The PDK used here is IHP SG13G2 with a modified .lib file: the timing, capacitance and power values were changed, while the .lef, .gds and wire RC files are unchanged. All results below are for the modified .lib, and differ from what the original PDK gives.

**config.mk**
```make
export PLATFORM = ihp-sg13g2
export DESIGN_NAME = demux_1a2_rr
export DESIGN_NICKNAME = d
export VERILOG_FILES = /design/src/rtl/demux_1a2_rr.sv
export SDC_FILE = /design/constraint.sdc
export NUM_CORES = 1
export LEC_CHECK = 0
export BUFFER_PORTS_ARGS = -buffer_cell sg13g2_buf_4
export CAP_MARGIN = 40
export CORE_MARGIN = 24
export CORE_UTILIZATION = 36
export CTS_CLUSTER_SIZE = 8
export DETAILED_ROUTE_END_ITERATION = 7
export GPL_TIMING_DRIVEN = 0
export LIB_FILES = /design/modified/sg13g2_stdcell_typ_1p20V_25C.lib
export MAX_ROUTING_LAYER = Metal4
export PLACE_DENSITY = 0.51
export SLEW_MARGIN = 20
export SYNTH_ARGS = -nofsm -noshare
export SYNTH_HDL_FRONTEND = slang
export SYNTH_SLANG_ARGS = --single-unit
```
**constraint.sdc**
```tcl
create_clock -name clk -period 1.3 [get_ports clk]
set_input_delay 0.195 -clock clk [delete_from_list [all_inputs] [get_ports clk]]
set_output_delay 0.195 -clock clk [all_outputs]
set_load 0.005 [all_outputs]
```
**src/rtl/demux_1a2_rr.sv**
```systemverilog
// 1:2 demultiplexer for an 8-bit valid/data stream, with a small FIFO per output channel.
// Words alternate ch0/ch1 by default; define DEMUX_ROUTE_BIT_EN to route each word by data_in[ROUTE_BIT].

module demux_1a2_rr_chan #(
  parameter int BUF_DEPTH = 2
) (
  input  logic       clk,
  input  logic       reset_L,
  input  logic       push,
  input  logic [7:0] data,
  input  logic       pause,
  output logic       full,
  output logic       valid_out,
  output logic [7:0] data_out
);

  localparam int PW = $clog2(BUF_DEPTH);
  localparam int CW = PW + 1;

  logic [7:0]    mem [BUF_DEPTH];
  logic [PW-1:0] rd_ptr;
  logic [PW-1:0] wr_ptr;
  logic [CW-1:0] count;
  logic          empty;
  logic          pop;
  logic          wr;

  assign empty = (count == '0);
  assign full  = (count == CW'(BUF_DEPTH));
  assign pop   = !pause && !empty;
  // An arriving word skips the buffer only when the channel is idle and free to emit.
  assign wr    = push && (pause || !empty);

  always_ff @(posedge clk or negedge reset_L) begin
    if (!reset_L) begin
      count     <= '0;
      rd_ptr    <= '0;
      wr_ptr    <= '0;
      valid_out <= 1'b0;
      data_out  <= 8'h00;
    end else begin
      valid_out <= 1'b0;
      data_out  <= 8'h00;
      if (!pause) begin
        if (!empty) begin
          valid_out <= 1'b1;
          data_out  <= mem[rd_ptr];
        end else if (push) begin
          valid_out <= 1'b1;
          data_out  <= data;
        end
      end
      if (pop) rd_ptr <= rd_ptr + PW'(1);
      if (wr)  wr_ptr <= wr_ptr + PW'(1);
      count <= count + CW'(wr) - CW'(pop);
    end
  end

  always_ff @(posedge clk) begin
    if (wr) mem[wr_ptr] <= data;
  end

endmodule

module demux_1a2_rr #(
  parameter int BUF_DEPTH = 2,
  parameter int ROUTE_BIT = 7
) (
  input  logic       clk,
  input  logic       reset_L,
  input  logic       valid_in,
  input  logic [7:0] data_in,
  output logic       ready_in,
  input  logic       pause_0,
  input  logic       pause_1,
  output logic       valid_out_0,
  output logic [7:0] data_out_0,
  output logic       valid_out_1,
  output logic [7:0] data_out_1
);

  if (BUF_DEPTH < 2 || (BUF_DEPTH & (BUF_DEPTH - 1)) != 0) begin : g_bad_depth
    $error("BUF_DEPTH must be a power of 2 and at least 2");
  end
  if (ROUTE_BIT < 0 || ROUTE_BIT > 7) begin : g_bad_route_bit
    $error("ROUTE_BIT must index the 8-bit data word");
  end

  logic selector;
  logic tgt;
  logic full_0;
  logic full_1;
  logic accept;
  logic push_0;
  logic push_1;

`ifdef DEMUX_ROUTE_BIT_EN
  assign tgt = data_in[ROUTE_BIT];

  always_ff @(posedge clk or negedge reset_L) begin
    if (!reset_L) selector <= 1'b0;
    else          selector <= selector;
  end
`else
  assign tgt = selector;

  always_ff @(posedge clk or negedge reset_L) begin
    if (!reset_L)    selector <= 1'b0;
    else if (accept) selector <= ~selector;
  end
`endif

  assign ready_in = reset_L && !(tgt ? full_1 : full_0);
  assign accept   = valid_in && ready_in;
  assign push_0   = accept && !tgt;
  assign push_1   = accept && tgt;

  demux_1a2_rr_chan #(.BUF_DEPTH(BUF_DEPTH)) u_ch0 (
    .clk       (clk),
    .reset_L   (reset_L),
    .push      (push_0),
    .data      (data_in),
    .pause     (pause_0),
    .full      (full_0),
    .valid_out (valid_out_0),
    .data_out  (data_out_0)
  );

  demux_1a2_rr_chan #(.BUF_DEPTH(BUF_DEPTH)) u_ch1 (
    .clk       (clk),
    .reset_L   (reset_L),
    .push      (push_1),
    .data      (data_in),
    .pause     (pause_1),
    .full      (full_1),
    .valid_out (valid_out_1),
    .data_out  (data_out_1)
  );

endmodule

```
**ihp-sg13g2_excerpts/config.mk**
```make
# Excerpt of ihp-sg13g2/config.mk
# A value set with ?= is a default, which the design's own settings replace.
export DONT_USE_CELLS += \
sg13g2_lgcp_1 \
sg13g2_sighold \
sg13g2_slgcp_1 \
sg13g2_dfrbp_2
export CORE_MARGIN ?= 17.5
export PLACE_DENSITY ?= 0.65
export MIN_ROUTING_LAYER    ?= Metal2
export MAX_ROUTING_LAYER    ?= Metal5
```
**ihp-sg13g2_excerpts/tech.lef**
```lef
# Excerpt of ihp-sg13g2/lef/sg13g2_tech.lef
LAYER Metal1
  TYPE ROUTING ;
  DIRECTION HORIZONTAL ;
  PITCH 0.42 ;
  WIDTH 0.16 ;
END Metal1
LAYER Metal2
  TYPE ROUTING ;
  DIRECTION VERTICAL ;
  PITCH 0.48 ;
  WIDTH 0.20 ;
END Metal2
LAYER Metal3
  TYPE ROUTING ;
  DIRECTION HORIZONTAL ;
  PITCH 0.42 ;
  WIDTH 0.20 ;
END Metal3
LAYER Metal4
  TYPE ROUTING ;
  DIRECTION VERTICAL ;
  PITCH 0.48 ;
  WIDTH 0.20 ;
END Metal4
LAYER Metal5
  TYPE ROUTING ;
  DIRECTION HORIZONTAL ;
  PITCH 0.42 ;
  WIDTH 0.20 ;
END Metal5
# Excerpt of ihp-sg13g2/lef/sg13g2_stdcell.lef
SITE CoreSite
  CLASS CORE ;
  SIZE 0.48 BY 3.78 ;
END CoreSite
```
**ihp-sg13g2_excerpts/setRC.tcl**
```tcl
# Excerpt of ihp-sg13g2/setRC.tcl
# Resistance in kohm and capacitance in pF, per um of wire. Final timing uses extracted values instead.
set_layer_rc -layer Metal2 -resistance 2.53519E-03 -capacitance 1.69121E-04
set_layer_rc -layer Metal3 -resistance 1.54329E-03 -capacitance 1.82832E-04
set_layer_rc -layer Metal4 -resistance 6.31424E-04 -capacitance 1.66454E-04
set_layer_rc -layer Metal5 -resistance 6.84051E-04 -capacitance 8.57431E-05
set_wire_rc -signal -resistance 2.07259E-03 -capacitance 1.73072E-04
set_wire_rc -clock -resistance 2.48603E-03 -capacitance 1.44812E-04
```
**ihp-sg13g2_excerpts/modified/cells.lib**
```liberty
/* modified .lib: these are not the original PDK's values */
/* Excerpt of the modified library that the flow read. Cells: for some kinds of gate, the type with
   the most instances after synthesis of run 1. It also covers part of the worst setup path after
   layout of run 1. Some of that path's arcs have their delay table, with only the index points near
   the path's slews and loads. Where several tables fit an arc's edges, the slowest sets its delay;
   tables that set no delay on this path are left out. The other tables are samples, cut to their
   first index points. Everything else is left out. */
/* /design/modified/sg13g2_stdcell_typ_1p20V_25C.lib (modified) */
library (sg13g2_stdcell_typ_1p20V_25C) {
  delay_model : table_lookup;
  capacitive_load_unit (1,pf);
  leakage_power_unit : "1pW";
  time_unit : "1ns";
  voltage_unit : "1V";
  nom_voltage : 1.2;
  power_lut_template (POWER_7x7ds1) {
    variable_1 : input_transition_time;
    variable_2 : total_output_net_capacitance;
  }
  lu_table_template (TIMING_DELAY_7x7ds1) {
    variable_1 : input_net_transition;
    variable_2 : total_output_net_capacitance;
  }
  power_lut_template (passive_POWER_7x1ds1) {
    variable_1 : input_transition_time;
  }
  cell (sg13g2_a21oi_1) {
    area : 9.072;
    cell_leakage_power : 151.11;
    pin (Y) {
      direction : "output";
      function : "!((A1*A2)+B1)";
      internal_power () {
        related_pin : "B1";
        rise_power (POWER_7x7ds1) {
          index_1 ("0.0186, 0.0966, 0.174");
          index_2 ("0.001, 0.0234, 0.039");
          values ( \
            "0.00205045, 0.00245955, 0.00242181", \
            "0.0019961, 0.00223201, 0.00227592", \
            "0.0021369, 0.00216202, 0.00221642" \
          );
        }
      }
    }
    pin (A1) {
      direction : "input";
      capacitance : 0.00286322;
    }
    pin (A2) {
      direction : "input";
      capacitance : 0.00289702;
    }
    pin (B1) {
      direction : "input";
      capacitance : 0.00273438;
    }
  }
  cell (sg13g2_a21oi_2) {
    area : 14.5152;
    pin (Y) {
      direction : "output";
      function : "!((A1*A2)+B1)";
      timing () {
        related_pin : "A2";
        timing_sense : negative_unate;
        timing_type : combinational;
        cell_rise (TIMING_DELAY_7x7ds1) {
          index_1 ("0.0186, 0.0966");
          index_2 ("0.001, 0.0468, 0.078");
          values ( \
            "0.0581348, 0.211724, 0.3147", \
            "0.0895454, 0.249496, 0.352617" \
          );
        }
      }
    }
    pin (A1) {
      direction : "input";
      capacitance : 0.00552239;
    }
    pin (A2) {
      direction : "input";
      capacitance : 0.00577627;
    }
    pin (B1) {
      direction : "input";
      capacitance : 0.0053581;
    }
  }
  cell (sg13g2_and2_1) {
    area : 9.072;
    cell_leakage_power : 255.955;
    pin (X) {
      direction : "output";
      function : "(A*B)";
      timing () {
        related_pin : "A";
        timing_sense : positive_unate;
        timing_type : combinational;
        cell_rise (TIMING_DELAY_7x7ds1) {
          index_1 ("0.0186, 0.0966");
          index_2 ("0.001, 0.0234, 0.039");
          values ( \
            "0.0510491, 0.104013, 0.137664", \
            "0.0758351, 0.129549, 0.163141" \
          );
        }
      }
    }
    pin (A) {
      direction : "input";
      capacitance : 0.00279682;
    }
    pin (B) {
      direction : "input";
      capacitance : 0.00278973;
    }
  }
  cell (sg13g2_buf_1) {
    area : 7.2576;
    cell_leakage_power : 244.904;
    pin (X) {
      direction : "output";
      function : "A";
    }
    pin (A) {
      direction : "input";
      capacitance : 0.00208232;
    }
  }
  cell (sg13g2_dfrbpq_1) {
    area : 48.9888;
    cell_leakage_power : 832.141;
    pin (Q) {
      direction : "output";
      function : "IQ";
      timing () {
        related_pin : "CLK";
        timing_sense : non_unate;
        timing_type : rising_edge;
        cell_rise (TIMING_DELAY_7x7ds1) {
          index_1 ("0.0186, 0.0966, 0.174");
          index_2 ("0.001, 0.0234, 0.039");
          values ( \
            "0.112545, 0.15952, 0.190708", \
            "0.139596, 0.186985, 0.218256", \
            "0.158077, 0.20538, 0.236643" \
          );
        }
      }
    }
    pin (CLK) {
      direction : "input";
      capacitance : 0.00246502;
      internal_power () {
        rise_power (passive_POWER_7x1ds1) {
          index_1 ("0.0186, 0.0966");
          values ( \
            "0.0082851, 0.00799537" \
          );
        }
      }
    }
    pin (D) {
      direction : "input";
      capacitance : 0.00126346;
    }
    pin (RESET_B) {
      direction : "input";
      capacitance : 0.00452713;
    }
    ff (IQ,IQN) {
      clear : "RESET_B'";
      clocked_on : "CLK";
      next_state : "D";
    }
  }
  cell (sg13g2_dlygate4sd3_1) {
    area : 16.3296;
    pin (X) {
      direction : "output";
      function : "A";
      timing () {
        related_pin : "A";
        timing_sense : positive_unate;
        timing_type : combinational;
        cell_rise (TIMING_DELAY_7x7ds1) {
          index_1 ("0.0186, 0.0966");
          index_2 ("0.001, 0.0234, 0.039");
          values ( \
            "0.438215, 0.537153, 0.594103", \
            "0.4898, 0.588786, 0.645634" \
          );
        }
      }
    }
    pin (A) {
      direction : "input";
      capacitance : 0.00138161;
    }
  }
  cell (sg13g2_inv_1) {
    area : 5.4432;
    cell_leakage_power : 93.8748;
    pin (Y) {
      direction : "output";
      function : "!(A)";
      timing () {
        related_pin : "A";
        timing_sense : negative_unate;
        timing_type : combinational;
        cell_rise (TIMING_DELAY_7x7ds1) {
          index_1 ("0.0186, 0.0966");
          index_2 ("0.001, 0.0234, 0.039");
          values ( \
            "0.0164518, 0.0679175, 0.10251", \
            "0.0318667, 0.101903, 0.137874" \
          );
        }
      }
    }
    pin (A) {
      direction : "input";
      capacitance : 0.00341227;
    }
  }
  cell (sg13g2_mux2_1) {
    area : 18.144;
    cell_leakage_power : 480.361;
    pin (X) {
      direction : "output";
      function : "(!S*A0)+(S*A1)";
      timing () {
        related_pin : "S";
        timing_sense : negative_unate;
        timing_type : combinational;
        when : "(A0 * !A1)";
        cell_fall (TIMING_DELAY_7x7ds1) {
          index_1 ("0.0186, 0.0966, 0.174");
          index_2 ("0.001, 0.0234");
          values ( \
            "0.142765, 0.210825", \
            "0.177152, 0.245137", \
            "0.199064, 0.266928" \
          );
        }
      }
      internal_power () {
        related_pin : "S";
        rise_power (POWER_7x7ds1) {
          index_1 ("0.0186, 0.0966, 0.174");
          index_2 ("0.001, 0.0234, 0.039");
          values ( \
            "0.00953061, 0.00993024, 0.00995911", \
            "0.0094347, 0.00981407, 0.00987539", \
            "0.00940194, 0.00970697, 0.00977165" \
          );
        }
      }
    }
    pin (A0) {
      direction : "input";
      capacitance : 0.00250249;
    }
    pin (A1) {
      direction : "input";
      capacitance : 0.00259615;
    }
    pin (S) {
      direction : "input";
      capacitance : 0.00454528;
    }
  }
  cell (sg13g2_nand2_1) {
    area : 7.2576;
    cell_leakage_power : 125.118;
    pin (Y) {
      direction : "output";
      function : "!(A*B)";
    }
    pin (A) {
      direction : "input";
      capacitance : 0.00363627;
    }
    pin (B) {
      direction : "input";
      capacitance : 0.00375243;
    }
  }
  cell (sg13g2_nand2b_1) {
    area : 9.072;
    pin (Y) {
      direction : "output";
      function : "!(!A_N*B)";
      timing () {
        related_pin : "B";
        timing_sense : negative_unate;
        timing_type : combinational;
        cell_fall (TIMING_DELAY_7x7ds1) {
          index_1 ("0.0966, 0.174, 0.3294");
          index_2 ("0.001, 0.0234, 0.039");
          values ( \
            "0.0446534, 0.122615, 0.169978", \
            "0.0550609, 0.145147, 0.19487", \
            "0.0686255, 0.182332, 0.238149" \
          );
        }
      }
    }
    pin (A_N) {
      direction : "input";
      capacitance : 0.00282515;
    }
    pin (B) {
      direction : "input";
      capacitance : 0.00381197;
    }
  }
  cell (sg13g2_nor2b_1) {
    area : 9.072;
    cell_leakage_power : 186.269;
    pin (Y) {
      direction : "output";
      function : "!(A+!B_N)";
    }
    pin (A) {
      direction : "input";
      capacitance : 0.00251419;
    }
    pin (B_N) {
      direction : "input";
      capacitance : 0.0019487;
    }
  }
  cell (sg13g2_nor2b_2) {
    area : 12.7008;
    pin (Y) {
      direction : "output";
      function : "!(A+!B_N)";
      timing () {
        related_pin : "B_N";
        timing_sense : positive_unate;
        timing_type : combinational;
        cell_rise (TIMING_DELAY_7x7ds1) {
          index_1 ("0.0966, 0.174");
          index_2 ("0.001, 0.0468");
          values ( \
            "0.13174, 0.284904", \
            "0.160268, 0.314328" \
          );
        }
      }
    }
    pin (A) {
      direction : "input";
      capacitance : 0.00487762;
    }
    pin (B_N) {
      direction : "input";
      capacitance : 0.0023052;
    }
  }
  cell (sg13g2_o21ai_1) {
    area : 9.072;
    cell_leakage_power : 314.067;
    pin (Y) {
      direction : "output";
      function : "!((A1+A2)*B1)";
      timing () {
        related_pin : "A1";
        timing_sense : negative_unate;
        timing_type : combinational;
        cell_rise (TIMING_DELAY_7x7ds1) {
          index_1 ("0.0186, 0.0966");
          index_2 ("0.001, 0.0234, 0.039");
          values ( \
            "0.0848887, 0.284006, 0.42035", \
            "0.121092, 0.325161, 0.461863" \
          );
        }
      }
    }
    pin (A1) {
      direction : "input";
      capacitance : 0.00374242;
    }
    pin (A2) {
      direction : "input";
      capacitance : 0.00370807;
    }
    pin (B1) {
      direction : "input";
      capacitance : 0.00356269;
    }
  }
  cell (sg13g2_or2_1) {
    area : 9.072;
    cell_leakage_power : 204.513;
    pin (X) {
      direction : "output";
      function : "(A+B)";
      timing () {
        related_pin : "A";
        timing_sense : positive_unate;
        timing_type : combinational;
        cell_rise (TIMING_DELAY_7x7ds1) {
          index_1 ("0.0186, 0.0966, 0.174");
          index_2 ("0.001, 0.0234");
          values ( \
            "0.0383294, 0.0831919", \
            "0.0636007, 0.108819", \
            "0.079898, 0.125708" \
          );
        }
      }
    }
    pin (A) {
      direction : "input";
      capacitance : 0.00266625;
    }
    pin (B) {
      direction : "input";
      capacitance : 0.00248089;
    }
  }
  cell (sg13g2_tiehi) {
    area : 7.2576;
    cell_leakage_power : 106.261;
    pin (L_HI) {
      direction : "output";
      function : "1";
    }
  }
  cell (sg13g2_xnor2_1) {
    area : 14.5152;
    cell_leakage_power : 299.941;
    pin (Y) {
      direction : "output";
      function : "!(A^B)";
      timing () {
        related_pin : "A";
        timing_sense : non_unate;
        timing_type : combinational;
        cell_rise (TIMING_DELAY_7x7ds1) {
          index_1 ("0.0186, 0.0966, 0.174");
          index_2 ("0.001, 0.0234");
          values ( \
            "0.0685391, 0.234883", \
            "0.103242, 0.275415", \
            "0.124799, 0.310422" \
          );
        }
      }
    }
    pin (A) {
      direction : "input";
      capacitance : 0.00573423;
    }
    pin (B) {
      direction : "input";
      capacitance : 0.00519008;
    }
  }
}
```
# results with the modified .lib
# [The excerpt's cells in the synthesized netlist of run 1]
[synth_cell_usage] cell_type="dfrbpq_1" count=59 area_um2=2890.3
[synth_cell_usage] cell_type="mux2_1" count=40 area_um2=725.8
[synth_cell_usage] cell_type="a21oi_1" count=15 area_um2=136.1
[synth_cell_usage] cell_type="inv_1" count=14 area_um2=76.2
[synth_cell_usage] cell_type="o21ai_1" count=13 area_um2=117.9
[synth_cell_usage] cell_type="nor2b_1" count=11 area_um2=99.8
[synth_cell_usage] cell_type="nand2_1" count=9 area_um2=65.3
[synth_cell_usage] cell_type="buf_1" count=4 area_um2=29.0
[synth_cell_usage] cell_type="xnor2_1" count=2 area_um2=29.0
[synth_cell_usage] cell_type="and2_1" count=2 area_um2=18.1
[synth_cell_usage] cell_type="nand2b_1" count=2 area_um2=18.1
[synth_cell_usage] cell_type="or2_1" count=2 area_um2=18.1
[synth_cell_usage] cell_type="a21oi_2" count=1 area_um2=14.5
[synth_cell_usage] cell_type="nor2b_2" count=1 area_um2=12.7
[synth_cell_usage] cell_type="tiehi" count=1 area_um2=7.3
[synth_cell_usage] cell_type="types not in the excerpt (14)" count=36 area_um2=413.3
[synth_cell_usage] cell_type="total" count=212 area_um2=4671.7

# [Slew, load and delay along the final worst setup path of run 1]
# Loads are pin plus wire capacitance. Wire resistance can move a delay away from a plain table lookup.
[layout_launch] path_kind="in2reg" input_arrival_ns=0.1950
[layout_arcs] cell_type="dlygate4sd3_1" arc="A to X" edge_in_out="rise to rise" input_wire_delay_ns=0.0000 input_transition_ns=0.0000 fanout=1 output_load_pF=0.0031 arc_delay_ns=0.4352
[layout_arcs] cell_type="buf_2" arc="A to X" edge_in_out="rise to rise" input_wire_delay_ns=0.0000 input_transition_ns=0.0443 fanout=2 output_load_pF=0.0100 arc_delay_ns=0.1044
[layout_arcs] cell_type="buf_2" arc="A to X" edge_in_out="rise to rise" input_wire_delay_ns=0.0001 input_transition_ns=0.0409 fanout=8 output_load_pF=0.0362 arc_delay_ns=0.1534
[layout_arcs] cell_type="nand2b_1" arc="B to Y" edge_in_out="rise to fall" input_wire_delay_ns=0.0005 input_transition_ns=0.1052 fanout=1 output_load_pF=0.0067 arc_delay_ns=0.0661
[layout_arcs] cell_type="a21oi_2" arc="A2 to Y" edge_in_out="fall to rise" input_wire_delay_ns=0.0000 input_transition_ns=0.0430 fanout=3 output_load_pF=0.0174 arc_delay_ns=0.1235
[layout_arcs] cell_type="nor2b_2" arc="B_N to Y" edge_in_out="rise to rise" input_wire_delay_ns=0.0001 input_transition_ns=0.1379 fanout=1 output_load_pF=0.0087 arc_delay_ns=0.1726
[layout_arcs] cell_type="buf_8" arc="A to X" edge_in_out="rise to rise" input_wire_delay_ns=0.0000 input_transition_ns=0.0647 fanout=8 output_load_pF=0.0591 arc_delay_ns=0.1280
[layout_arcs] cell_type="mux2_1" arc="S to X" edge_in_out="rise to fall" input_wire_delay_ns=0.0006 input_transition_ns=0.0541 fanout=1 output_load_pF=0.0038 arc_delay_ns=0.1668
[layout_path_end] t_arrival_ns=1.5464 required_time_ns=1.6321 setup_slack_ns=0.0858

# results with the modified .lib
==> run summary, run 1 <==
final critical-path setup slack = 0.0858 ns
later-pin clock latency in the skew report = 0.42 ns
final worst path period share = 93.4%
pin slew with the least headroom to its limit = 0.333 ns
Num CTS Buffers = 17
Metal3 global-route usage = 7.74%
Max-slew headroom = 86.7%
worst hold endpoint = selector
synthesized area per cell = 22.0 um^2
row cnt = 29
Worst Skew = 0.00758 ns
number of iterations in the first detailed-routing pass = 4
core area = 12500 um^2
clock sinks = 59
critical hold path startpoint = valid_in
flop2flop setup slack = 0.16 ns
Internal = 4.11 mW
Worst Hold Depth = 4
vias in the first global route = 1987
DR iter-0 viols = 54
Reg power frac = 52.2%
DRC = 0
WL/cell = 24.5 um
buffers added on ports = 29
HP Class = input pin to register
final max-slew violation count = 0
grt total ovfl = 0
clock network power share = 26.6%
max-fanout violation count = 1
Die W = 162 um
worst r2r src = selector
Gate power share = 21.2%
pwr/cell area = 847 nW/um^2
final non-filler cell area = 6140 um^2
tap cells = 0
# diodes = 0
Die Y-Extent = 162 um
Final setup viols = 0
failing checks = fanout limit
Crit path arrival time = 1.55 ns
Critical R2R Capture = u_ch1.data_out[4]
unrepaired setup endpoints after global routing = no
post-synthesis cell count = 212
Starting Density = 37.5%
DP HPWL = 5510 um
status = finished with violations
sequential cell area fraction in the yosys report = 61.9%
Routed WL = 7890 um
LEAKAGE = 810 nW
clock slew at reported path FFs = 0.04 ns
synthesized area = 4670 um^2
Worst EP required = 1.63 ns
first-pass GRT wire length = 12600 um
Hold Vio Cnt, Final = 0
die area = 26200 um^2
placed cell areas = 5410 um^2
Final ANT Viol Nets = 0
Net Sw Power = 1.09 mW
delay of the slowest critical-path stage = 0.44 ns
Metal2 usage = 10.4%
via/cell ratio = 5.47
min Tclk post-route = 1.21 ns
Max Freq = 824 MHz
max-capacitance violation count = 0
VDD IR max = 6.66 mV
Worst setup SP type = input pin
Worst Hold Margin = 0.0271 ns
Tot Pwr = 5.20 mW
TritonCTS clock tree = built
Synth Register Bits = 59
Clock Path Buffers = 2
largest net degree at the start of global routing = 17
Worst Path Max Fanout = 8
pre-CTS WS = -1.03 ns
crit end category = register
Distinct cells, synth = 29
clock root buffer = buf_4
H-tree depth = 4
Sw Ratio = 21.0%
I/O pin total = 32
Metal4 usage = 0%
critical-path cell list = dlygate4sd3_1 -> buf_2 -> buf_2 -> nand2b_1 -> a21oi_2 -> nor2b_2 -> buf_8 -> mux2_1
reg2reg path depth = 7
Critical Path Most Common Cell = buf_2
Crit Path Class = input pin to register
gr busiest metal = Metal2
initial antenna violation count = 0
Critical Path Slowest Stage Cell = dlygate4sd3_1
nets = 332
Main synth FF type = dfrbpq_1
Synth warnings = 1
placer's final routability congestion estimate = 0.598
Total GRT Usage = 6.18%
DR vias = 1760
share of layout cells above drive strength 1 = 22.7%
Syn-to-layout area delta = 31.4%
==> cell families (layout without fill, tap and decap cells) <==
logic type             Yosys count  in the layout  share of synthesized area (%)
AO/OA/AOI/OAI                   41             41                           8.69
multiplexers                    40             40                           15.5
other                            1             32                          0.155
XOR/XNOR                         4              4                           1.24
flip-flops                      59             59                           61.9
buffers and inverters           23            102                           3.65
AND/OR/NAND/NOR                 44             44                           8.86
==> state kept, by name, summed over array words and instances, names as in the netlist <==
register and flops:
u_ch0.data_out 8, u_ch1.count 2, u_ch0.rd_ptr 1, u_ch1.rd_ptr 1
u_ch1.data_out 8, u_ch0.count 2, u_ch0.wr_ptr 1, u_ch0.mem 16
u_ch0.valid_out 1, u_ch1.wr_ptr 1, selector 1, u_ch1.valid_out 1
u_ch1.mem 16
==> per-stage QoR <==
step | TNS (ns) | instances | utilization [%]
4_1_cts | 0 | 319 | 49.0
2_1_floorplan | 0 | 243 | -
3_5_place_dp | -43.04 | 284 | 43.3
3_3_place_gp | -7.18 | 272 | 42.6
5_1_grt | 0 | 322 | 49.2
6_report | 0 | 322 | 49.2
==> synthesized netlist by cell type (3+ instances only) <==
cell type	number	area share (%)
nand2_1	9	1.4
nor2_1	8	1.2
dfrbpq_1	59	62
mux2_1	40	16
a21oi_1	15	2.9
buf_2	3	0.58
a22oi_1	10	2.3
inv_1	14	1.6
o21ai_1	13	2.5
nor2b_1	11	2.1
buf_1	4	0.62
==> placed cells by master, fill, tap and decap left out, types with 2 or more instances in the layout <==
cell and instances:
dfrbpq_1 58, mux2_1 40, tiehi 32, buf_4 31, buf_8 21, a21oi_1 15, inv_1 14, o21ai_1 13
buf_1 13, buf_2 12, dlygate4sd3_1 11, a22oi_1 10, nor2b_1 10, nand2_1 9, nor2_1 7, nor2b_2 2
nand2b_1 2, and2_1 2, nor4_2 2, nor3_1 2, a221oi_1 2, or2_1 2, xor2_1 2, xnor2_1 2
==> repair_timing <==
item / CTS / global route
endpoints found under the setup margin: 53 / 11
setup buffers: 3 / 3
gates resized for setup: 7 / 3
pin swaps: 3 / 0
endpoints found under the hold margin: 29 / 0
hold buffers: 11 / 0
==> worst max-delay path by stage <==
stage                   start           endpoint  slack, ns  cells after the start
5_1_grt        u_ch0.count[1]           ready_in      0.007                      5
2_1_floorplan        valid_in    u_ch0.mem[0][0]       0.29                      5
6_report              pause_0    u_ch0.mem[0][0]       0.09                      8
3_3_place_gp          reset_L  u_ch0.data_out[3]      -0.29                      5
4_1_cts               pause_0    u_ch0.mem[0][0]       0.03                      8
3_5_place_dp          reset_L  u_ch1.data_out[4]      -1.03                     10
==> power by group through the flow <==
stage               Clock [mW]  Combinational, mW  Sequential, mW
finish                    1.38               1.10            2.72
global route              1.50               1.23            2.78
CTS                       1.42               1.12            2.72
detailed placement           0               1.07            2.74
global placement             0               1.04            2.73
floorplan                    0              0.778            2.68
==> routing by layer <==
metal	wire [um]	up-vias	part of all wire, %
Metal3	3750	8	48
Metal2	4110	784	52
Metal4	26	0	0.33
Metal5	0	-	0
Metal1	-	968	-
==> critical path: cells and delay by family <==
kind                   cells  cell delay, ns
AND/OR/NAND/NOR            2            0.24
multiplexers               1            0.17
AO/OA/AOI/OAI              1            0.12
buffers and inverters      4            0.82
==> final cells by class <==
cell class / count / area (um^2)
fill: 709 / 6330
sequential: 59 / 2890
multi-input combinational: 129 / 1610
timing repair buffer: 57 / 797
clock buffer: 22 / 437
tie: 32 / 232
buffer: 9 / 94.3
inverter: 14 / 76.2
No activity file was read; power rests on OpenSTA's default activity.
==> run 2: changes to the inputs <==
- SETUP_SLACK_MARGIN: not set -> 0.15
# results with the modified .lib
==> run summary, run 2 (synthesis results as in run 1) <==
clock root buffer = buf_4
Worst Path Max Fanout = 2 (-6)
Top delay family on crit path = simple AND/OR/NAND/NOR gates
Starting Density = 37.5% (unchanged)
share of layout cells above drive strength 1 = 24.2% (+1.6 points)
later-pin clock latency in the skew report = 0.42 ns (about the same)
I/O pin total = 32 (unchanged)
reg2reg path depth = 6 (-1)
VDD IR max = 6.70 mV (+0.62%)
Final ANT Viol Nets = 0 (unchanged)
nets = 336 (+1.2%)
Total GRT Usage = 6.23% (+0.047 points)
crit end category = output pin
via/cell ratio = 5.50 (+0.68%)
placed cell areas = 5410 um^2 (unchanged)
vias in the first global route = 1993 (+0.30%)
pwr/cell area = 844 nW/um^2 (-0.45%)
clock slew at reported path FFs = 0.04 ns (about the same)
number of iterations in the first detailed-routing pass = 4 (unchanged)
grt total ovfl = 0 (unchanged)
Routed WL = 8000 um (+1.5%)
buffers added on ports = 29 (unchanged)
core area = 12500 um^2 (unchanged)
min Tclk post-route = 1.15 ns (-0.0684 ns)
# diodes = 0 (unchanged)
Tot Pwr = 5.22 mW (+0.29%)
pin slew with the least headroom to its limit = 0.341 ns (+0.00834 ns)
WL/cell = 24.6 um (+0.25%)
Crit Path Class = register to output pin
max-fanout violation count = 1 (unchanged)
Largest regs = u_ch0.mem: 16 flops, u_ch1.mem: 16 flops
final non-filler cell area = 6190 um^2 (+0.74%)
DRC = 0 (unchanged)
Worst Skew = 0.00783 ns (+0.000250 ns)
Syn-to-layout area delta = 32.4%
DP HPWL = 5510 um (unchanged)
DR vias = 1794 (+1.9%)
Metal3 WL = 3790 um (+1.1%)
first-pass GRT wire length = 12700 um (+0.68%)
tap cells = 0 (unchanged)
most common cell after layout, fill and taps aside = dfrbpq_1
initial antenna violation count = 0 (unchanged)
max-capacitance violation count = 0 (unchanged)
clock sinks = 59 (unchanged)
Worst Hold Margin = 0.0265 ns (-0.000626 ns)
Max Freq = 873 MHz (+6.0%)
LEAKAGE = 810 nW (about the same)
H-tree depth = 4 (unchanged)
Clock Path Buffers = 2 (unchanged)
largest net degree at the start of global routing = 17 (unchanged)
die area = 26200 um^2 (unchanged)
Worst EP required = 1.11 ns (-0.52 ns)
Die W = 162 um (unchanged)
DR iter-0 viols = 54 (unchanged)
DR WL Metal4 = 44 um (+69%)
Final setup viols = 0 (unchanged)
Hold Vio Cnt, Final = 0 (unchanged)
critical-path cell list = nor2b_2 -> nand2b_1 -> o21ai_1 -> and2_1 -> buf_4
Metal2 wire length = 4170 um (+1.5%)
final worst path period share = 88.1% (-5.3 points)
Num CTS Buffers = 17 (unchanged)
failing checks = fanout limit
unrepaired setup endpoints after global routing = yes
Critical Path Slowest Stage Cell = dfrbpq_2
Crit. path cell count = 5 (-3)
row cnt = 29 (unchanged)
commonest non-fill, non-tap cells in the layout = dfrbpq_1, mux2_1, buf_4, tiehi, buf_8
placer's final routability congestion estimate = 0.598 (unchanged)
Max-slew headroom = 86.4% (-0.33 points)
HP Class = input pin to register
delay of the slowest critical-path stage = 0.14 ns (-0.30 ns)
Crit path arrival time = 0.95 ns (-0.60 ns)
Die Y-Extent = 162 um (unchanged)
Worst setup SP type = register
CP bufs+invs = 1 (-3)
status = finished with violations
final max-slew violation count = 0 (unchanged)
TritonCTS clock tree = built
Worst Hold Depth = 4 (unchanged)
[run 2: changes by cell type in the layout (fill, tap and decap cells not counted), sizes merged]
cell  before  now
buf       77   81
[run 2: where the power goes]
group          total [mW]  switching (mW)  internal [mW]
registers            2.74           0.217           2.52
logic                1.10           0.396          0.700
clock network        1.38           0.489          0.894
total                5.22            1.10           4.11
[run 2: area by class of cell]
type / count / area (um^2)
plain buffers: 8 / 87.1
fillers: 699 / 6290
repair buffers: 62 / 844
multi-input cells: 129 / 1610
tie cells: 32 / 232
clock buffers: 22 / 437
inverters: 14 / 76.2
flip-flops and latches: 59 / 2900
[run 2: repair_timing]
item	4_1_cts	5_1_grt
hold endpoints to repair	29	0
resized for setup	13	3
endpoints found under the setup margin	55	35
setup buffers	7	4
hold buffers	11	0
pin swaps	5	1
[run 2: worst paths after layout]
kind | from | slack (ns) | end
setup / recovery | u_ch1.count[1] | 0.15 | ready_in
hold / removal | valid_in | 0.03 | selector
setup reg to reg | selector | 0.25 | u_ch1.mem[0][2]
hold reg to reg | u_ch0.wr_ptr | 0.25 | u_ch0.wr_ptr
max in group asynchronous | reset_L | 0.76 | u_ch0.rd_ptr
min in group asynchronous | reset_L | 0.06 | u_ch0.count[0]
[run 2: per-layer routing]
metal   up-vias  global-route usage, %  share of wire [%]
Metal5        -                      -                  0
Metal1      978                      -                  -
Metal3       17                   7.80                 47
Metal2      799                   10.4                 52
Metal4        0                      0               0.55
[run 2: worst min-delay path: cells and delay by family]
kind | cells | cell delay, ns
AOI/OAI and AO/OA | 1 | 0.05
and+or+nand+nor | 2 | 0.09
buffers and inverters | 1 | 0.08
[run 2: stage by stage]
step	cells	utilization, %	setup WS (ns)	setup TNS [ns]
after global routing	326	49.6	0.0854	0
after detailed placement	284	43.3	-1.03	-43.04
after floorplan	243	-	0.292	0
final	326	49.6	0.154	0
after CTS	323	49.4	0.139	0
after global placement	272	42.6	-0.287	-7.18
==> run 3: changes to the inputs <==
- CORE_ASPECT_RATIO: not set -> 0.6
# results with the modified .lib
==> run summary, run 3 (synthesis results as in run 1) <==
TritonCTS clock tree = built
delay of the slowest critical-path stage = 0.17 ns (+0.03 ns)
Hold Vio Cnt, Final = 0 (unchanged)
min Tclk post-route = 1.10 ns (-0.0456 ns)
clock slew at reported path FFs = 0.03 ns (about the same)
critical-path cell list = nor2_2 -> o21ai_1 -> and2_1 -> buf_4
DRC = 0 (unchanged)
Routed WL = 8260 um (+3.2%)
nets = 328 (-2.4%)
final worst path period share = 84.6% (-3.5 points)
reg2reg path depth = 7 (+1)
DP HPWL = 5620 um (+1.9%)
Critical Path Slowest Stage Cell = dfrbpq_1
DR vias = 1732 (-3.5%)
Metal2 wire length = 3880 um (-6.9%)
HP Class = input pin to async pin
most common cell after layout, fill and taps aside = dfrbpq_1
buffers added on ports = 29 (unchanged)
Final setup viols = 0 (unchanged)
row cnt = 22 (-24%)
Clock Path Buffers = 2 (unchanged)
number of iterations in the first detailed-routing pass = 4 (unchanged)
I/O pin total = 32 (unchanged)
Crit path arrival time = 0.91 ns (-0.04 ns)
Num CTS Buffers = 17 (unchanged)
Top delay family on crit path = flip-flops
Worst Path Max Fanout = 5 (+3)
grt total ovfl = 0 (unchanged)
Total GRT Usage = 6.45% (+0.22 points)
tap cells = 0 (unchanged)
failing checks = fanout limit
Critical R2R Capture = u_ch1.data_out[5]
DR iter-0 viols = 76 (+41%)
LEAKAGE = 770 nW (-4.9%)
Worst Hold Margin = 0.0219 ns (-0.00455 ns)
worst r2r src = selector
Crit. path cell count = 4 (-1)
via/cell ratio = 5.45 (-1.0%)
# diodes = 0 (unchanged)
Worst Skew = 0.00587 ns (-0.00196 ns)
initial antenna violation count = 0 (unchanged)
pwr/cell area = 956 nW/um^2 (+13%)
Largest regs = u_ch0.mem: 16 flops, u_ch1.mem: 16 flops
Die W = 195 um (+20%)
vias in the first global route = 2016 (+1.2%)
Syn-to-layout area delta = 38.3%
Starting Density = 38.3% (+0.78 points)
Max-slew headroom = 88.7% (+2.3 points)
Final ANT Viol Nets = 0 (unchanged)
later-pin clock latency in the skew report = 0.37 ns (-0.05 ns)
final critical-path setup slack = 0.200 ns (+0.0456 ns)
first-pass GRT wire length = 13100 um (+3.3%)
H-tree depth = 4 (unchanged)
clock root buffer = buf_8
Worst setup SP type = register
pre-CTS WS = -0.859 ns (+0.167 ns)
clock sinks = 59 (unchanged)
core area = 12200 um^2 (-2.1%)
max-fanout violation count = 1 (unchanged)
Max Freq = 909 MHz (+4.1%)
die area = 26600 um^2 (+1.4%)
Die Y-Extent = 136 um (-16%)
pin slew with the least headroom to its limit = 0.283 ns (-0.0581 ns)
commonest non-fill, non-tap cells in the layout = dfrbpq_1, mux2_1, tiehi
status = finished with violations
Crit Path Class = register to output pin
final max-slew violation count = 0 (unchanged)
Metal3 WL = 4340 um (+14%)
DR WL Metal4 = 45 um (+2.3%)
Worst setup startpoint = u_ch0.count[0]
crit end category = output pin
max-capacitance violation count = 0 (unchanged)
WL/cell = 26.0 um (+5.8%)
largest net degree at the start of global routing = 17 (unchanged)
Critical path destination = ready_in
flop2flop setup slack = 0.24 ns (about the same)
placer's final routability congestion estimate = 0.589 (-1.6%)
CP bufs+invs = 1 (unchanged)
share of layout cells above drive strength 1 = 24.8% (+0.61 points)
VDD IR max = 8.05 mV (+20%)
Worst EP required = 1.11 ns (about the same)
unrepaired setup endpoints after global routing = yes
==> run 3: routing by layer <==
metal,up-vias,track usage [%],part of all wire [%]
Metal4,0,0,0.54
Metal3,10,8.70,52
Metal2,762,9.84,47
Metal1,960,-,-
Metal5,-,-,0
==> run 3: where the power goes <==
part           internal (mW)  total [mW]  switching (mW)
Combinational          0.697        1.09           0.396
Clock                   1.71        2.35           0.635
Sequential              2.52        2.73           0.211
Total                   4.93        6.17            1.24
==> run 3: final cells by class <==
class	instances	area [um^2]
buffer	8	87.1
clock buffer	22	795
fill	648	5750
inverter	14	78.0
multi-input combinational	129	1610
sequential	59	2900
tie	32	232
timing repair buffer	54	762
==> run 3: worst min path at each step <==
stage / slack [ns] / endpoint / start / cells past startpoint
3_5_place_dp: 0.25 / u_ch1.mem[0][0] / u_ch1.mem[0][0] / 1
6_report: 0.02 / u_ch0.data_out[3] / reset_L / 1
3_3_place_gp: 0.25 / u_ch1.mem[0][0] / u_ch1.mem[0][0] / 1
5_1_grt: 0.009 / u_ch0.data_out[3] / reset_L / 1
4_1_cts: 0.006 / u_ch0.data_out[3] / reset_L / 1
2_1_floorplan: 0.23 / u_ch0.wr_ptr / u_ch0.wr_ptr / 1
==> run 3: repair_timing <==
item,4_1_cts,5_1_grt
setup buffers,12,0
pin swaps,5,3
endpoints found under the setup margin,55,27
cloned,0,0
hold buffers,2,0
endpoints found under the hold margin,2,0
gates resized for setup,17,7
==> run 3: per-stage QoR <==
stage               std cells  TNS (ns)  total power, mW  area, um^2  util [%]
CTS                       319         0             6.24        6430      52.7
detailed placement        283    -36.83             3.81        5400      44.2
global placement          272     -7.06             3.78        5320      43.5
floorplan                 243         0             3.46        4900         -
global route              318         0             6.49        6460      52.9
finish                    318         0             6.17        6460      52.9
